[config.mk]
export PLATFORM = asap7
export DESIGN_NAME = line_fill_wb_ctrl
export DESIGN_NICKNAME = d
export VERILOG_FILES = /design/src/rtl/line_fill_wb_ctrl.sv
export SDC_FILE = /design/constraint.sdc
export NUM_CORES = 1
export LEC_CHECK = 0
export BUFFER_PORTS_ARGS = -buffer_cell BUFx2_ASAP7_75t_R
export CELL_PAD_IN_SITES_DETAIL_PLACEMENT = 0
export CELL_PAD_IN_SITES_GLOBAL_PLACEMENT = 1
export CORE_ASPECT_RATIO = 2
export CORE_MARGIN = 1
export CORE_UTILIZATION = 48
export CORNER = WC
export CTS_CLUSTER_DIAMETER = 8
export DETAILED_ROUTE_END_ITERATION = 8
export GPL_TIMING_DRIVEN = 0
export HOLD_SLACK_MARGIN = 2.0
export PLACE_DENSITY_LB_ADDON = 0.1
export SLEW_MARGIN = 20
export SYNTH_ARGS = -nofsm -noshare
export SYNTH_HDL_FRONTEND = slang
export SYNTH_SLANG_ARGS = --single-unit
[constraint.sdc]
# times in ps, capacitances in fF
create_clock -name i_clk -period 986 [get_ports i_clk]
set_input_delay 147.9 -clock i_clk [delete_from_list [all_inputs] [get_ports i_clk]]
set_output_delay 147.9 -clock i_clk [all_outputs]
set_load 1 [all_outputs]
[src/rtl/line_fill_wb_ctrl.sv]
// ----------------------------------------------------------------------------
// line_fill_wb_ctrl
//
// Miss engine that sits between a 4-way set-associative cache and a banked
// main memory. One line request is taken per handshake. A request may write
// back a victim line, refill a line, or do both (writeback first). Every line
// transfer is split into one 32-bit beat per memory bank. Refill beats are
// reassembled into a full line and handed back to the cache as a one-cycle
// response pulse.
//
// Line word mapping: bank k holds line bits [BLOCK_SIZE-1-k*BANK_WORD_SIZE -: BANK_WORD_SIZE].
//   bank 0 = [127:96], bank 1 = [95:64], bank 2 = [63:32], bank 3 = [31:0].
//
// Handshake: a request transfers on the rising edge where both i_req_valid and
// o_req_ready are high. o_req_ready is high only in IDLE. All request fields
// are captured on that edge, so the cache may change them afterwards. Requests
// presented while busy are not queued. The response (o_resp_valid) is a single
// cycle pulse with no backpressure; o_resp_data is only meaningful during it.
//
// Ports
//   i_clk            clock, rising edge
//   i_rst_n          asynchronous reset, active low
//   i_req_valid      request present
//   o_req_ready      engine idle and able to accept
//   i_req_wb         request includes writeback of the victim line
//   i_req_fill       request includes refill of a line
//   i_req_wb_addr    victim line address {tag,index}
//   i_req_wb_data    victim line data
//   i_req_fill_addr  refill line address {tag,index}
//   o_resp_valid     one-cycle completion pulse
//   o_resp_data      refilled line (0 for writeback-only / no-op requests)
//   o_busy           high in every state except IDLE
//   o_mem_en         memory beat strobe
//   o_mem_we         1 = write beat, 0 = read beat
//   o_mem_bank       bank select, equal to the beat index
//   o_mem_addr       bank word address
//   o_mem_wdata      write beat data
//   i_mem_rdata      read data, valid exactly one cycle after a read beat
//   o_dbg_state      current FSM state (IDLE=0, WB=1, RD=2, RD_WAIT=3, RESP=4)
// ----------------------------------------------------------------------------
module line_fill_wb_ctrl #(
    parameter int NO_OF_BANKS     = 4,
    parameter int BANK_SEL_BITS   = 2,
    parameter int BANK_ADDR_WIDTH = 8,
    parameter int BANK_WORD_SIZE  = 32,
    parameter int BLOCK_SIZE      = 128
) (
    input  logic                       i_clk,
    input  logic                       i_rst_n,
    input  logic                       i_req_valid,
    output logic                       o_req_ready,
    input  logic                       i_req_wb,
    input  logic                       i_req_fill,
    input  logic [BANK_ADDR_WIDTH-1:0] i_req_wb_addr,
    input  logic [BLOCK_SIZE-1:0]      i_req_wb_data,
    input  logic [BANK_ADDR_WIDTH-1:0] i_req_fill_addr,
    output logic                       o_resp_valid,
    output logic [BLOCK_SIZE-1:0]      o_resp_data,
    output logic                       o_busy,
    output logic                       o_mem_en,
    output logic                       o_mem_we,
    output logic [BANK_SEL_BITS-1:0]   o_mem_bank,
    output logic [BANK_ADDR_WIDTH-1:0] o_mem_addr,
    output logic [BANK_WORD_SIZE-1:0]  o_mem_wdata,
    input  logic [BANK_WORD_SIZE-1:0]  i_mem_rdata,
    output logic [2:0]                 o_dbg_state
);

    typedef enum logic [2:0] {
        ST_IDLE    = 3'd0,
        ST_WB      = 3'd1,
        ST_RD      = 3'd2,
        ST_RD_WAIT = 3'd3,
        ST_RESP    = 3'd4
    } state_t;

    localparam logic [BANK_SEL_BITS-1:0] LAST_BEAT = BANK_SEL_BITS'(NO_OF_BANKS - 1);

    // ------------------------------------------------------------------
    // Registers
    // ------------------------------------------------------------------
    state_t                       r_state;
    state_t                       w_next_state;
    logic [BANK_SEL_BITS-1:0]     r_beat;
    logic                         r_fill_pend;
    logic [BANK_ADDR_WIDTH-1:0]   r_wb_addr;
    logic [BANK_ADDR_WIDTH-1:0]   r_fill_addr;
    logic [BLOCK_SIZE-1:0]        r_wb_data;
    logic [BLOCK_SIZE-1:0]        r_line;

    logic                         w_accept;
    logic                         w_last_beat;
    logic                         w_cap_en;
    logic [BANK_SEL_BITS-1:0]     w_cap_idx;
    logic [BANK_WORD_SIZE-1:0]    w_victim_word;

    assign w_accept    = (r_state == ST_IDLE) && i_req_valid;
    assign w_last_beat = (r_beat == LAST_BEAT);

    // Read data lags the read beat by one cycle, so during RD beat b the
    // returning word belongs to beat b-1; the final word arrives in RD_WAIT.
    assign w_cap_en  = ((r_state == ST_RD) && (r_beat != '0)) || (r_state == ST_RD_WAIT);
    assign w_cap_idx = (r_state == ST_RD_WAIT) ? LAST_BEAT : (r_beat - 1'b1);

    // Victim word for the current writeback beat.
    always_comb begin
        w_victim_word = '0;
        for (int k = 0; k < NO_OF_BANKS; k++) begin
            if (r_beat == BANK_SEL_BITS'(k)) begin
                w_victim_word = r_wb_data[BLOCK_SIZE-1-k*BANK_WORD_SIZE -: BANK_WORD_SIZE];
            end
        end
    end

    // ------------------------------------------------------------------
    // FSM process 1: state register
    // ------------------------------------------------------------------
    always_ff @(posedge i_clk or negedge i_rst_n) begin
        if (!i_rst_n) begin
            r_state <= ST_IDLE;
        end else begin
            r_state <= w_next_state;
        end
    end

    // ------------------------------------------------------------------
    // FSM process 2: next-state logic
    // ------------------------------------------------------------------
    always_comb begin
        w_next_state = r_state;
        case (r_state)
            ST_IDLE: begin
                if (i_req_valid) begin
                    if (i_req_wb) begin
                        w_next_state = ST_WB;
                    end else if (i_req_fill) begin
                        w_next_state = ST_RD;
                    end else begin
                        // Neither writeback nor fill: acknowledge immediately.
                        w_next_state = ST_RESP;
                    end
                end
            end
            ST_WB: begin
                if (w_last_beat) begin
                    w_next_state = r_fill_pend ? ST_RD : ST_RESP;
                end
            end
            ST_RD: begin
                if (w_last_beat) begin
                    w_next_state = ST_RD_WAIT;
                end
            end
            ST_RD_WAIT: w_next_state = ST_RESP;
            ST_RESP:    w_next_state = ST_IDLE;
            default:    w_next_state = ST_IDLE;
        endcase
    end

    // ------------------------------------------------------------------
    // FSM process 3: outputs (Moore, decoded from state and beat counter)
    // ------------------------------------------------------------------
    always_comb begin
        o_req_ready  = 1'b0;
        o_busy       = 1'b1;
        o_resp_valid = 1'b0;
        o_resp_data  = '0;
        o_mem_en     = 1'b0;
        o_mem_we     = 1'b0;
        o_mem_bank   = '0;
        o_mem_addr   = '0;
        o_mem_wdata  = '0;
        case (r_state)
            ST_IDLE: begin
                o_req_ready = 1'b1;
                o_busy      = 1'b0;
            end
            ST_WB: begin
                o_mem_en    = 1'b1;
                o_mem_we    = 1'b1;
                o_mem_bank  = r_beat;
                o_mem_addr  = r_wb_addr;
                o_mem_wdata = w_victim_word;
            end
            ST_RD: begin
                o_mem_en   = 1'b1;
                o_mem_bank = r_beat;
                o_mem_addr = r_fill_addr;
            end
            ST_RD_WAIT: begin
                // Waiting for the last read word; memory bus stays quiet.
            end
            ST_RESP: begin
                o_resp_valid = 1'b1;
                o_resp_data  = r_line;
            end
            default: begin
                o_req_ready = 1'b0;
            end
        endcase
    end

    assign o_dbg_state = r_state;

    // ------------------------------------------------------------------
    // Datapath: request capture, beat counter, line assembly
    // ------------------------------------------------------------------
    always_ff @(posedge i_clk or negedge i_rst_n) begin
        if (!i_rst_n) begin
            r_beat      <= '0;
            r_fill_pend <= 1'b0;
            r_wb_addr   <= '0;
            r_fill_addr <= '0;
            r_wb_data   <= '0;
            r_line      <= '0;
        end else begin
            if (w_accept) begin
                r_fill_pend <= i_req_fill;
                r_wb_addr   <= i_req_wb_addr;
                r_fill_addr <= i_req_fill_addr;
                r_wb_data   <= i_req_wb_data;
                // Cleared so writeback-only and no-op responses return zero.
                r_line      <= '0;
            end

            // The counter runs only during beat phases; it naturally wraps
            // from the last beat back to 0 at each phase change.
            if ((r_state == ST_WB) || (r_state == ST_RD)) begin
                r_beat <= r_beat + 1'b1;
            end else begin
                r_beat <= '0;
            end

            if (w_cap_en) begin
                for (int k = 0; k < NO_OF_BANKS; k++) begin
                    if (w_cap_idx == BANK_SEL_BITS'(k)) begin
                        r_line[BLOCK_SIZE-1-k*BANK_WORD_SIZE -: BANK_WORD_SIZE] <= i_mem_rdata;
                    end
                end
            end
        end
    end

endmodule

After elaboration in Yosys (flattened, before gate mapping)
Index checks and enable logic that the tools add are counted.
{ "word_totals": {"reg_bits": 278, "out_inout_bits": 178, "in_bits": 181, "wordCells": 60} }
{ "op_classes": {"n_addsub": 2, "n_reduce_logical": 10, "n_eq_ne": 13, "muxes": 28} }
{ "op_table": {"columns": ["op", "count"], "rows": [
  ["$mux 128", 3],
  ["$mux 32", 9],
  ["$mux 3", 6],
  ["$pmux 8 s2", 1],
  ["$pmux 3 s4", 1],
  ["$eq 2x2->1 const B", 4],
  ["$eq 3x2->1 const B", 2],
  ["$mux 2", 3],
  ["$ne 2x2->1 const B", 3],
  ["$mux 1", 5],
  ["$eq 2x1->1 const B", 2],
  ["$logic_not 2->1", 2],
  ["$eq 3x1->1 const B", 1],
  ["$eq 3x3->1 const B", 1],
  ["$logic_not 3->1", 1],
  ["$reduce_and 3->1", 1],
  ["$add 2x1->2 const B", 1],
  ["$logic_and 1x1->1", 2],
  ["$logic_or 1x1->1", 2],
  ["$reduce_bool 2->1", 1],
  ["$reduce_or 2->1", 1],
  ["$sub 2x1->2 const B", 1]
]} }

Longest topological paths before layout
Gate-level depths: netlist (run 1).
{ "depth": {"word_depth": 6, "mapped_depth": 8} }

Worst setup path before layout (run 1)
Ideal clock, no wire load.
{ "synth_timing": {"path_type": "register to output", "from": "register r_state[0], in the netlist o_dbg_state[0]", "to": "output o_resp_data[118]", "t_arrival_ps": 360.6, "path_buffers": 4, "path_slack_ps": 477.5, "path_stages_with_launch": 8, "path_cell_list": "DFFASRHQNx1 BUFx12f NAND2x1 OR2x2 BUFx2 BUFx3 BUFx2 NOR2x1"} }
{ "synth_between": {"elab_chain_cells": 2} }
{ "synth_lines": {"columns": ["element", "line", "source"], "rows": [
  ["start, declared", "82", "state_t r_state;"],
  ["start signal, assigned", "122", "r_state <= w_next_state;"],
  ["$eq 3x3->1", "173", "case (r_state)"],
  ["$mux 128", "173", null],
  ["end, declared", "58", "output logic [BLOCK_SIZE-1:0] o_resp_data,"]
]} }
Every way passes these cells.

Worst setup path after layout (run 1)
{ "layout_timing": {"from": "register r_state[0], in the netlist o_dbg_state[0]", "to": "output o_resp_data[92]"} }
Same word-level chain as after synthesis.

==> results.yml, run 1 <==
worst_setup_path:
  worst_setup_sp_type: "flop"
  critical_path_buf_inv_count: 5
  critical-path-top-delay-family: "buffers and inverters"
  crit_required_ps: 838
  worst-setup-path-type: "flop to output pin"
  critical_path.most_common_cell: "BUFx2_ASAP7_75t_R"
  critPathMaxStageDelay_ps: 104
  critPathSlowestCell: "DFFASRHQNx1_ASAP7_75t_R"
  worstPathArrival_ps: 570
  crit_fanout: 10
  crit_chain: "BUFx12f -> NAND2x1 -> OR2x2 -> BUFx2 -> BUFx2 -> BUFx2 -> NOR2x1 -> BUFx2"
  endpoint_kind: "output pin"
logic_synthesis:
  postSynth.asyncResetShare_pct: 100
  yosysWarningCount: 1
  yosys_most_used_dff: "DFFASRHQNx1_ASAP7_75t_R"
  count_of_distinct_cell_types_in_the_synthesized_netlist: 30
  synth.yosys.seq_area_share_pct: 52.3
  synthesized_area_per_cell_um2: 0.150
  mappedNetlistArea_um2: 202
  postSynthCellCount: 1345
  ys_seq_elements: 278
job:
  max_cap_violations: 0
sta:
  final.setup_skew_ps: 8.99
  achievable-frequency_ghz: 1.39
  setup-tns-final_ps: 0
  setup_viol: 0
  min_period_ps: 718
  hold_violations: 0
  timing.slew.headroom_pct: 65.9
  fin_max_slew_vios: 0
  finalCritPeriodShare_pct: 72.8
  grt_setup_unrepaired: "no"
  max_slew.worst_pin.slew_ps: 109
  timing.final.ws_setup_ps: 268
power:
  switching_power_mw: 0.468
  power.density_cell_area_nw_per_um2: 5070
  combinationalPowerShare_pct: 48.5
  power.sequential.fraction_pct: 37.8
  max-vdd-ir-drop_uv: 1830
  power_switching_share_pct: 36.4
  clock_power_share_pct: 13.7
  leakage_nw: 2660
  intPower_mw: 0.816
clocking:
  clockRootBuffer: "BUFx8_ASAP7_75t_R"
  clkSlewWorstSetupHoldPaths_ps: 24
  clockBufferDepth: 3
  cts-resized-gates: 0
  cts_made_buffers: 15
  tritoncts: "built"
  clk-insertion-delay-late_ps: 117
  holdBufCountCts: 0
  htree_num_levels: 1
  cts_post_setup_buffers_inserted: 0
  clock_sinks: 278
place:
  io_buffers: 358
  place_area_um2: 248
  post-place-ws_ps: 393
  placed_cells: 2199
  place_congestion: 0.562
  hpwl_um: 3920
die:
  die_h_um: 31.0
  die-area_um2: 511
  initial_core_util_pct: 48.4
  core_um2: 417
  row_count: 107
  die_x_um: 16.5
  pin_count: 359
worst_hold_path:
  tightest_hold_check_type: "input port to asynchronous set/reset pin"
global_routing:
  global_route_wire_length_before_repair_um: 7780
  grt_pass1_vias: 13543
  maximum_number_of_pins_on_one_net_before_global_route_repair: 56
  grt.overflow.total: 0
  track_usage_pct: 12.1
drt:
  ratio_of_routed_vias_to_standard_cells: 6.74
  route.final.wire_length_um: 5220
  antenna_violating_nets_post_route: 0
  routedWlPerCell_um: 2.35
  drc: 0
  dr_total_vias: 14981
  first_iter_violations: 290
  detail_route.first_pass.iterations: 4
finish:
  multi_input_comb_area_um2: 73.7
  area.growth.synth_to_final_pct: 25.9
  finalCoreUtilization_pct: 61.0
  finalNonFillerCells: 2224
  area_of_all_placed_cells_without_fillers_um2: 254
  mostFrequentLayoutCell: "BUFx2_ASAP7_75t_R"
  antenna_cells: 0
  nNetsFinal: 2183
  layout-drive-gt1-share_pct: 35.5
  final.fill_count: 2434
  commonest_cells_after_routing_fill_and_taps_aside: "BUFx2_ASAP7_75t_R (460), NOR2x1_ASAP7_75t_R (304), DFFASRHQNx1_ASAP7_75t_R (278), TIEHIx1_ASAP7_75t_R (278), AO21x1_ASAP7_75t_R (146)"
  layout.area.seq_um2: 105
status:
  run_status: "completed"
## per-layer routing
metal  global-route usage [%]  vias up  routed length, um
M7                          0        -                  0
M5                       2.38        2                142
M3                       21.9     1091               2280
M2                       31.0     8292               1950
M6                          0        0                  0
M1                          -     5462                  -
M4                       5.21      134                847
## final cells by class
class / instances / area share [%]
Sequential cell: 278 / 41.5
Multi-Input combinational cell: 751 / 29.0
Timing Repair Buffer: 363 / 11.1
Clock buffer: 23 / 2.16
Clock inverter: 2 / 0.0574
Tap cell: 214 / 2.46
Tie cell: 278 / 4.79
Buffer: 209 / 7.02
Inverter: 106 / 1.85
## power by group through the flow
stage | sequential, mW | combinational (mW) | clock [mW]
2_1_floorplan | 0.480 | 0.509 | 0
3_3_place_gp | 0.491 | 0.617 | 0
3_5_place_dp | 0.490 | 0.622 | 0
4_1_cts | 0.486 | 0.625 | 0.179
5_1_grt | 0.492 | 0.656 | 0.187
6_report | 0.486 | 0.624 | 0.177
## worst reg2reg max path: stages (launching register included)
cell                     delay (ps)
DFFASRHQNx1_ASAP7_75t_R          98
BUFx12f_ASAP7_75t_R              38
INVx3_ASAP7_75t_R                17
OR3x1_ASAP7_75t_R                59
INVx1_ASAP7_75t_R                54
BUFx2_ASAP7_75t_R                74
BUFx6f_ASAP7_75t_R               49
AO32x1_ASAP7_75t_R               40
BUFx3_ASAP7_75t_R                26
## registers in the layout (all words and copies together), names as in the netlist
signal       cells
r_wb_data      128
r_line         128
r_fill_addr      8
o_dbg_state      3
r_wb_addr        8
r_beat           2
r_fill_pend      1
## per-stage QoR
step	total power, mW	hold WS [ps]
global placement	1.11	103
CTS	1.29	31.7
detailed placement	1.11	102
global route	1.33	28.1
floorplan	0.989	98.9
finish	1.29	34.3
## synth_stat cells, types with 2 or more instances
cell / instances / area (um^2)
AND2x2_ASAP7_75t_R: 4 / 0.350
INVx3_ASAP7_75t_R: 2 / 0.146
OA211x2_ASAP7_75t_R: 34 / 3.97
DFFASRHQNx1_ASAP7_75t_R: 278 / 105
BUFx4f_ASAP7_75t_R: 3 / 0.350
AO221x1_ASAP7_75t_R: 32 / 4.67
AO32x1_ASAP7_75t_R: 96 / 11.2
AND3x1_ASAP7_75t_R: 5 / 0.437
NOR2x1_ASAP7_75t_R: 304 / 26.6
OA21x2_ASAP7_75t_R: 40 / 4.08
OAI22x1_ASAP7_75t_R: 8 / 1.17
OR3x1_ASAP7_75t_R: 5 / 0.437
INVx1_ASAP7_75t_R: 104 / 4.55
NAND2x1_ASAP7_75t_R: 5 / 0.437
AO21x1_ASAP7_75t_R: 146 / 12.8
BUFx3_ASAP7_75t_R: 91 / 7.96
OAI21x1_ASAP7_75t_R: 32 / 3.73
OR2x2_ASAP7_75t_R: 34 / 2.97
BUFx2_ASAP7_75t_R: 100 / 7.29
BUFx6f_ASAP7_75t_R: 12 / 1.75
## worst paths after layout
kind,startpoint,to,slack [ps],cells past startpoint
worst max-delay path,o_dbg_state[0],o_resp_data[92],268,8
worst min-delay path,i_rst_n,r_line[74],34,1
worst max register to register,o_dbg_state[0],r_line[114],499,8
worst min register to register,r_wb_data[0],r_wb_data[0],103,2
max in group asynchronous,i_rst_n,r_wb_data[40],714,4
min in group i_clk,i_req_wb_data[4],r_wb_data[4],57,2
## logic make-up after synthesis
| group | share of synthesized area [%] |
|---|---|
| AO/OA/AOI/OAI | 20.8 |
| XOR/XNOR | 0.0795 |
| buffers and inverters | 11.2 |
| flip-flops | 52.3 |
| other | 0.0217 |
| AND/OR/NAND/NOR | 15.6 |
(Power assumes the default switching activity.)
==> run 2: changes to the inputs <==
CORE_UTILIZATION = 44   (was 48)
clock period = 680 ps   (was 986 ps; I/O delays follow)
==> run 2 against run 1 <==
  * Non-clock buffer count rose by 32
  * Global-route usage fell by 0.44 points
  * Critical path depth fell by 1
  * Cell count rose by 1.8%
  * Clock power rose by 44%
  * Hold slack got worse by 27 ps
  * Power rose by 45%
  * Flip-flop and latch count did not move
  * First-iteration DRC count fell by 7.6%
  * Critical path type unchanged
  * Largest cell class unchanged
==> results.yml, run 2 (synthesis results as in run 1) <==
sta:
  finalCritPeriodShare_pct: 96.9
  max_slew.worst_pin.slew_ps: 135
  timing.slew.headroom_pct: 57.8
  fin_max_slew_vios: 0
  grt_setup_unrepaired: "yes"
  final.setup_skew_ps: 12.2
  setup_viol: 0
  min_period_ps: 659
  achievable-frequency_ghz: 1.52
  hold_violations: 0
  setup-tns-final_ps: 0
  fin_hold_ws_ps: 7.61
drt:
  drc: 0
  route.final.wire_length_um: 5430
  detail_route.first_pass.iterations: 4
  routedWlPerCell_um: 2.40
  dr_total_vias: 14897
  ratio_of_routed_vias_to_standard_cells: 6.58
  first_iter_violations: 268
  wl_m3_um: 2900
  m4WireLength_um: 606
  antenna_violating_nets_post_route: 0
  wl_m2_um: 1760
global_routing:
  grt_pass1_vias: 14167
  grt.overflow.total: 0
  global_route_wire_length_before_repair_um: 8130
  track_usage_pct: 11.7
  maximum_number_of_pins_on_one_net_before_global_route_repair: 56
die:
  die_x_um: 17.1
  initial_core_util_pct: 44.7
  core_um2: 452
  die-area_um2: 553
  row_count: 111
  die_h_um: 32.3
  pin_count: 359
clocking:
  clockBufferDepth: 3
  tritoncts: "built"
  clkSlewWorstSetupHoldPaths_ps: 27
  clock_sinks: 278
  clk-insertion-delay-late_ps: 122
  clockRootBuffer: "BUFx8_ASAP7_75t_R"
  htree_num_levels: 1
  cts_made_buffers: 15
power:
  max-vdd-ir-drop_uv: 2700
  total_power_mw: 1.87
  leakage_nw: 2700
  power.density_cell_area_nw_per_um2: 7290
worst_setup_path:
  worstPathArrival_ps: 557
  crit_fanout: 10
  endpoint_kind: "output pin"
  worst_r2r_startpoint: "o_dbg_state[0]"
  worst_setup_sp_type: "flop"
  crit_required_ps: 578
  setup.worst_path.start: "r_beat[0]"
  worst-setup-path-type: "flop to output pin"
finish:
  nNetsFinal: 2215
  finalCoreUtilization_pct: 56.8
  mostFrequentLayoutCell: "BUFx2_ASAP7_75t_R"
  largestRegisters: "r_line (128), r_wb_data (128)"
  antenna_cells: 0
  area.growth.synth_to_final_pct: 27.2
  commonest_cells_after_routing_fill_and_taps_aside: "BUFx2_ASAP7_75t_R (482), NOR2x1_ASAP7_75t_R (304), DFFASRHQNx1_ASAP7_75t_R (278), TIEHIx1_ASAP7_75t_R (278), AO21x1_ASAP7_75t_R (146)"
  finalNonFillerCells: 2263
  layout-drive-gt1-share_pct: 36.5
place:
  hpwl_um: 4360
  io_buffers: 358
  placed_cells: 2207
  place_congestion: 0.580
worst_hold_path:
  hp-start: "i_req_wb_data[45]"
  tightest_hold_check_type: "input port to flop"
job:
  max_cap_violations: 0
status:
  run_status: "completed"
## run 2: per-stage QoR
| stage | setup slack [ps] | instance area, um^2 |
|---|---|---|
| detailed placement | 133 | 249 |
| CTS | 1.65 | 254 |
| global route | -4.50 | 256 |
| finish | 20.7 | 256 |
| global placement | -339 | 246 |
| floorplan | 217 | 214 |
## run 2: where the power goes
group	total [mW]	leakage (nW)	switching (mW)	internal [mW]
combinational	0.911	1970	0.442	0.467
clock	0.254	115	0.129	0.125
sequential	0.705	612	0.116	0.588
## run 2: final cells by class
type | instances | area (um^2)
repair buffers | 396 | 30.7
tie cells | 278 | 12.2
fillers | 2590 | 195
multi-input cells | 751 | 73.7
plain buffers | 208 | 17.9
inverters | 106 | 4.69
flip-flops and latches | 278 | 105
clock buffers | 20 | 5.10
clock inverters | 4 | 0.394
well taps | 222 | 6.47
## run 2: path summary, 6_finish.rpt
path	endpoint	slack [ps]	depth (start not counted)
setup / recovery	o_mem_wdata[22]	21	7
min in group asynchronous	r_wb_data[40]	8	2
hold / removal	r_wb_data[45]	8	2
hold reg to reg	r_wb_data[127]	105	2
setup reg to reg	r_line[88]	188	8
max in group asynchronous	r_line[105]	453	4
## run 2: critical path, stage by stage (launching register included)
cell and delay [ps]:
DFFASRHQNx1_ASAP7_75t_R 97, BUFx2_ASAP7_75t_R 59, NOR2x1_ASAP7_75t_R 31, BUFx2_ASAP7_75t_R 61, BUFx2_ASAP7_75t_R 66, AO221x1_ASAP7_75t_R 62, NOR2x1_ASAP7_75t_R 25, BUFx2_ASAP7_75t_R 34
## run 2: timing repair
| item | CTS | global route |
|---|---|---|
| resized for setup | 1 | 8 |
| setup endpoints to repair | 2 | 93 |
| setup buffers | 0 | 0 |
| hold buffers | 1 | 32 |
| hold endpoints to repair | 35 | 32 |
## run 2: metal layers
metal,vias up,global-route usage [%],share of wire [%]
M7,-,0,0
M1,5525,-,-
M3,938,26.2,53
M5,2,2.63,3.2
M4,137,4.16,11
M6,0,0,0
M2,8295,23.6,32
==> run 3: changes to the inputs <==
ABC_AREA = 1   (was unset)
CORE_ASPECT_RATIO = 0.7   (was 2)
SLEW_MARGIN = unset   (was 20)
==> run 3 against run 2 <==
  * Cell count is 4.2% higher
  * Largest cell class unchanged
  * Combinational power is 13% lower
  * Clock skew is essentially flat
  * Die area increased by 3.5%
  * Fmax grew 1.1%
  * Utilization fell by 0.19 points
  * Critical endpoint unchanged
==> results.yml, run 3 <==
logic_synthesis:
  mappedNetlistArea_um2: 211
  synth.largest_area_cell: "DFFASRHQNx1_ASAP7_75t_R"
  post-synth-top-count-cell: "DFFASRHQNx1_ASAP7_75t_R"
  post_synth_top_area_share_pct: 49.9
  netlist_top_cells_area: "DFFASRHQNx1_ASAP7_75t_R (50%), NOR2x1_ASAP7_75t_R (9.0%), AO21x1_ASAP7_75t_R (6.5%)"
  synth.yosys.seq_area_share_pct: 49.9
  yosysWarningCount: 1
  synth_commonest_cells: "DFFASRHQNx1_ASAP7_75t_R (278), NOR2x1_ASAP7_75t_R (217), INVx1_ASAP7_75t_R (185)"
  ys_seq_elements: 278
  yosys_most_used_dff: "DFFASRHQNx1_ASAP7_75t_R"
  count_of_distinct_cell_types_in_the_synthesized_netlist: 23
  postSynthCellCount: 1464
  synthesized_area_per_cell_um2: 0.144
  postSynth.asyncResetShare_pct: 100
sta:
  final.setup_skew_ps: 12.2
  timing.slew.headroom_pct: 54.8
  finalCritPeriodShare_pct: 95.9
  hold_violations: 0
  max_slew.worst_pin.slew_ps: 145
  achievable-frequency_ghz: 1.53
  grt_setup_unrepaired: "no"
  min_period_ps: 652
  setup_viol: 0
  fin_max_slew_vios: 0
worst_setup_path:
  worst-setup-path-type: "flop to output pin"
  worst_setup_sp_type: "flop"
  crit_required_ps: 578
  endpoint_kind: "output pin"
  reg2reg_depth: 6
  worstPathArrival_ps: 550
  crit_fanout: 10
place:
  place_congestion: 0.588
  hpwl_um: 4220
  io_buffers: 358
  placed_cells: 2271
finish:
  area.growth.synth_to_final_pct: 26.9
  multi_input_comb_area_um2: 88.0
  antenna_cells: 0
  finalNonFillerCells: 2359
  final.fill_count: 2641
  layout.area.seq_um2: 105
  mostFrequentLayoutCell: "BUFx2_ASAP7_75t_R"
  largestRegisters: "r_line (128), r_wb_data (128)"
  commonest_cells_after_routing_fill_and_taps_aside: "BUFx2_ASAP7_75t_R (499), DFFASRHQNx1_ASAP7_75t_R (278), TIEHIx1_ASAP7_75t_R (278)"
  layout-drive-gt1-share_pct: 30.4
  nNetsFinal: 2360
die:
  die_h_um: 20.3
  row_count: 67
  die_x_um: 28.2
  die-area_um2: 572
  initial_core_util_pct: 44.6
  pin_count: 359
  core_um2: 473
clocking:
  clock_sinks: 278
  tritoncts: "built"
  htree_num_levels: 1
  clk-insertion-delay-late_ps: 125
  clockBufferDepth: 3
  clkSlewWorstSetupHoldPaths_ps: 23
  clockRootBuffer: "BUFx8_ASAP7_75t_R"
  cts_made_buffers: 19
worst_hold_path:
  instance_count_along_the_most_critical_hold_path: 2
  tightest_hold_check_type: "input port to flop"
drt:
  routedWlPerCell_um: 2.37
  route.final.wire_length_um: 5590
  detail_route.first_pass.iterations: 4
  first_iter_violations: 325
  drc: 0
  ratio_of_routed_vias_to_standard_cells: 6.84
  dr_total_vias: 16125
  antenna_violating_nets_post_route: 0
job:
  max_cap_violations: 0
global_routing:
  grt_pass1_vias: 15036
  grt.overflow.total: 0
  maximum_number_of_pins_on_one_net_before_global_route_repair: 66
  global_route_wire_length_before_repair_um: 8360
  track_usage_pct: 11.6
power:
  power.density_cell_area_nw_per_um2: 6600
  max-vdd-ir-drop_uv: 2970
  leakage_nw: 2870
  total_power_mw: 1.77
status:
  run_status: "completed"
## run 3: changes by cell type in the layout (fill, tap and decap cells not counted), sizes merged, moves of 71 or more
cell	change
NAND2	+96
AO32	-88
INV	+86
OR3	+93
OAI21	+71
NOR2	-85
## run 3: per-layer routing
| metal | share of wire, % | wire (um) | up-vias | track usage [%] |
|---|---|---|---|---|
| M1 | - | - | 5851 | - |
| M2 | 37 | 2060 | 8901 | 26.9 |
| M3 | 48 | 2690 | 1081 | 23.5 |
| M4 | 9.4 | 525 | 292 | 2.96 |
| M5 | 5.6 | 315 | 0 | 3.47 |
| M6 | 0 | 0 | 0 | 0 |
| M7 | 0 | 0 | - | 0 |
## run 3: power by group
group	switching, mW	internal [mW]
Clock	0.146	0.158
Combinational	0.448	0.342
Sequential	0.104	0.566
## run 3: what timing repair did
item,4_1_cts,5_1_grt
hold buffers,24,31
hold endpoints to repair,74,31
pin swaps,0,0
gates cloned,0,0
resized for setup,2,1
endpoints found under the setup margin,62,80
setup buffers,0,1
## run 3: final cells by class
type	instances	share of cell area (%)
plain buffers	115	3.52
tie cells	278	4.54
clock inverters	8	0.403
repair buffers	418	12.0
flip-flops and latches	278	39.4
inverters	189	3.12
multi-input cells	880	32.9
clock buffers	25	2.36
well taps	168	1.83
## run 3: through the flow
stage          setup WS, ps  util [%]  hold slack (ps)  area, um^2  TNS [ps]
2_1_floorplan           218         -             73.8         223         0
6_report               27.8      56.6             7.42         268         0
5_1_grt                7.89      56.6             2.02         268         0
3_3_place_gp           -356      53.7             84.5         254    -88987
4_1_cts               -3.43      56.1             2.05         265     -16.5
3_5_place_dp            117      54.1             85.1         256         0
## run 3: logic make-up after synthesis
logic type | count (synthesis) | synth area share [%]
buffers and inverters | 305 | 8.45
AND/OR/NAND/NOR | 492 | 20.6
other | 1 | 0.0207
AO/OA/AOI/OAI | 388 | 20.9
flip-flops | 278 | 49.9
## run 3: worst paths after layout
kind | start | end | slack (ps)
worst max-delay path | r_beat[0] | o_mem_wdata[22] | 28
worst max register to register | o_dbg_state[1] | r_line[95] | 178
worst min register to register | r_line[53] | r_line[53] | 84
max in group asynchronous | i_rst_n | r_line[84] | 349
min in group asynchronous | i_rst_n | r_wb_data[121] | 27
worst min-delay path | i_req_fill_addr[2] | r_fill_addr[2] | 7
## run 3: worst max-delay path: stages, from the launching register on
cell and delay, ps:
DFFASRHQNx1_ASAP7_75t_R 85, BUFx2_ASAP7_75t_R 55, NOR2x1_ASAP7_75t_R 32, BUFx2_ASAP7_75t_R 60
BUFx2_ASAP7_75t_R 77, AOI221x1_ASAP7_75t_R 49, AOI21x1_ASAP7_75t_R 26, BUFx2_ASAP7_75t_R 33
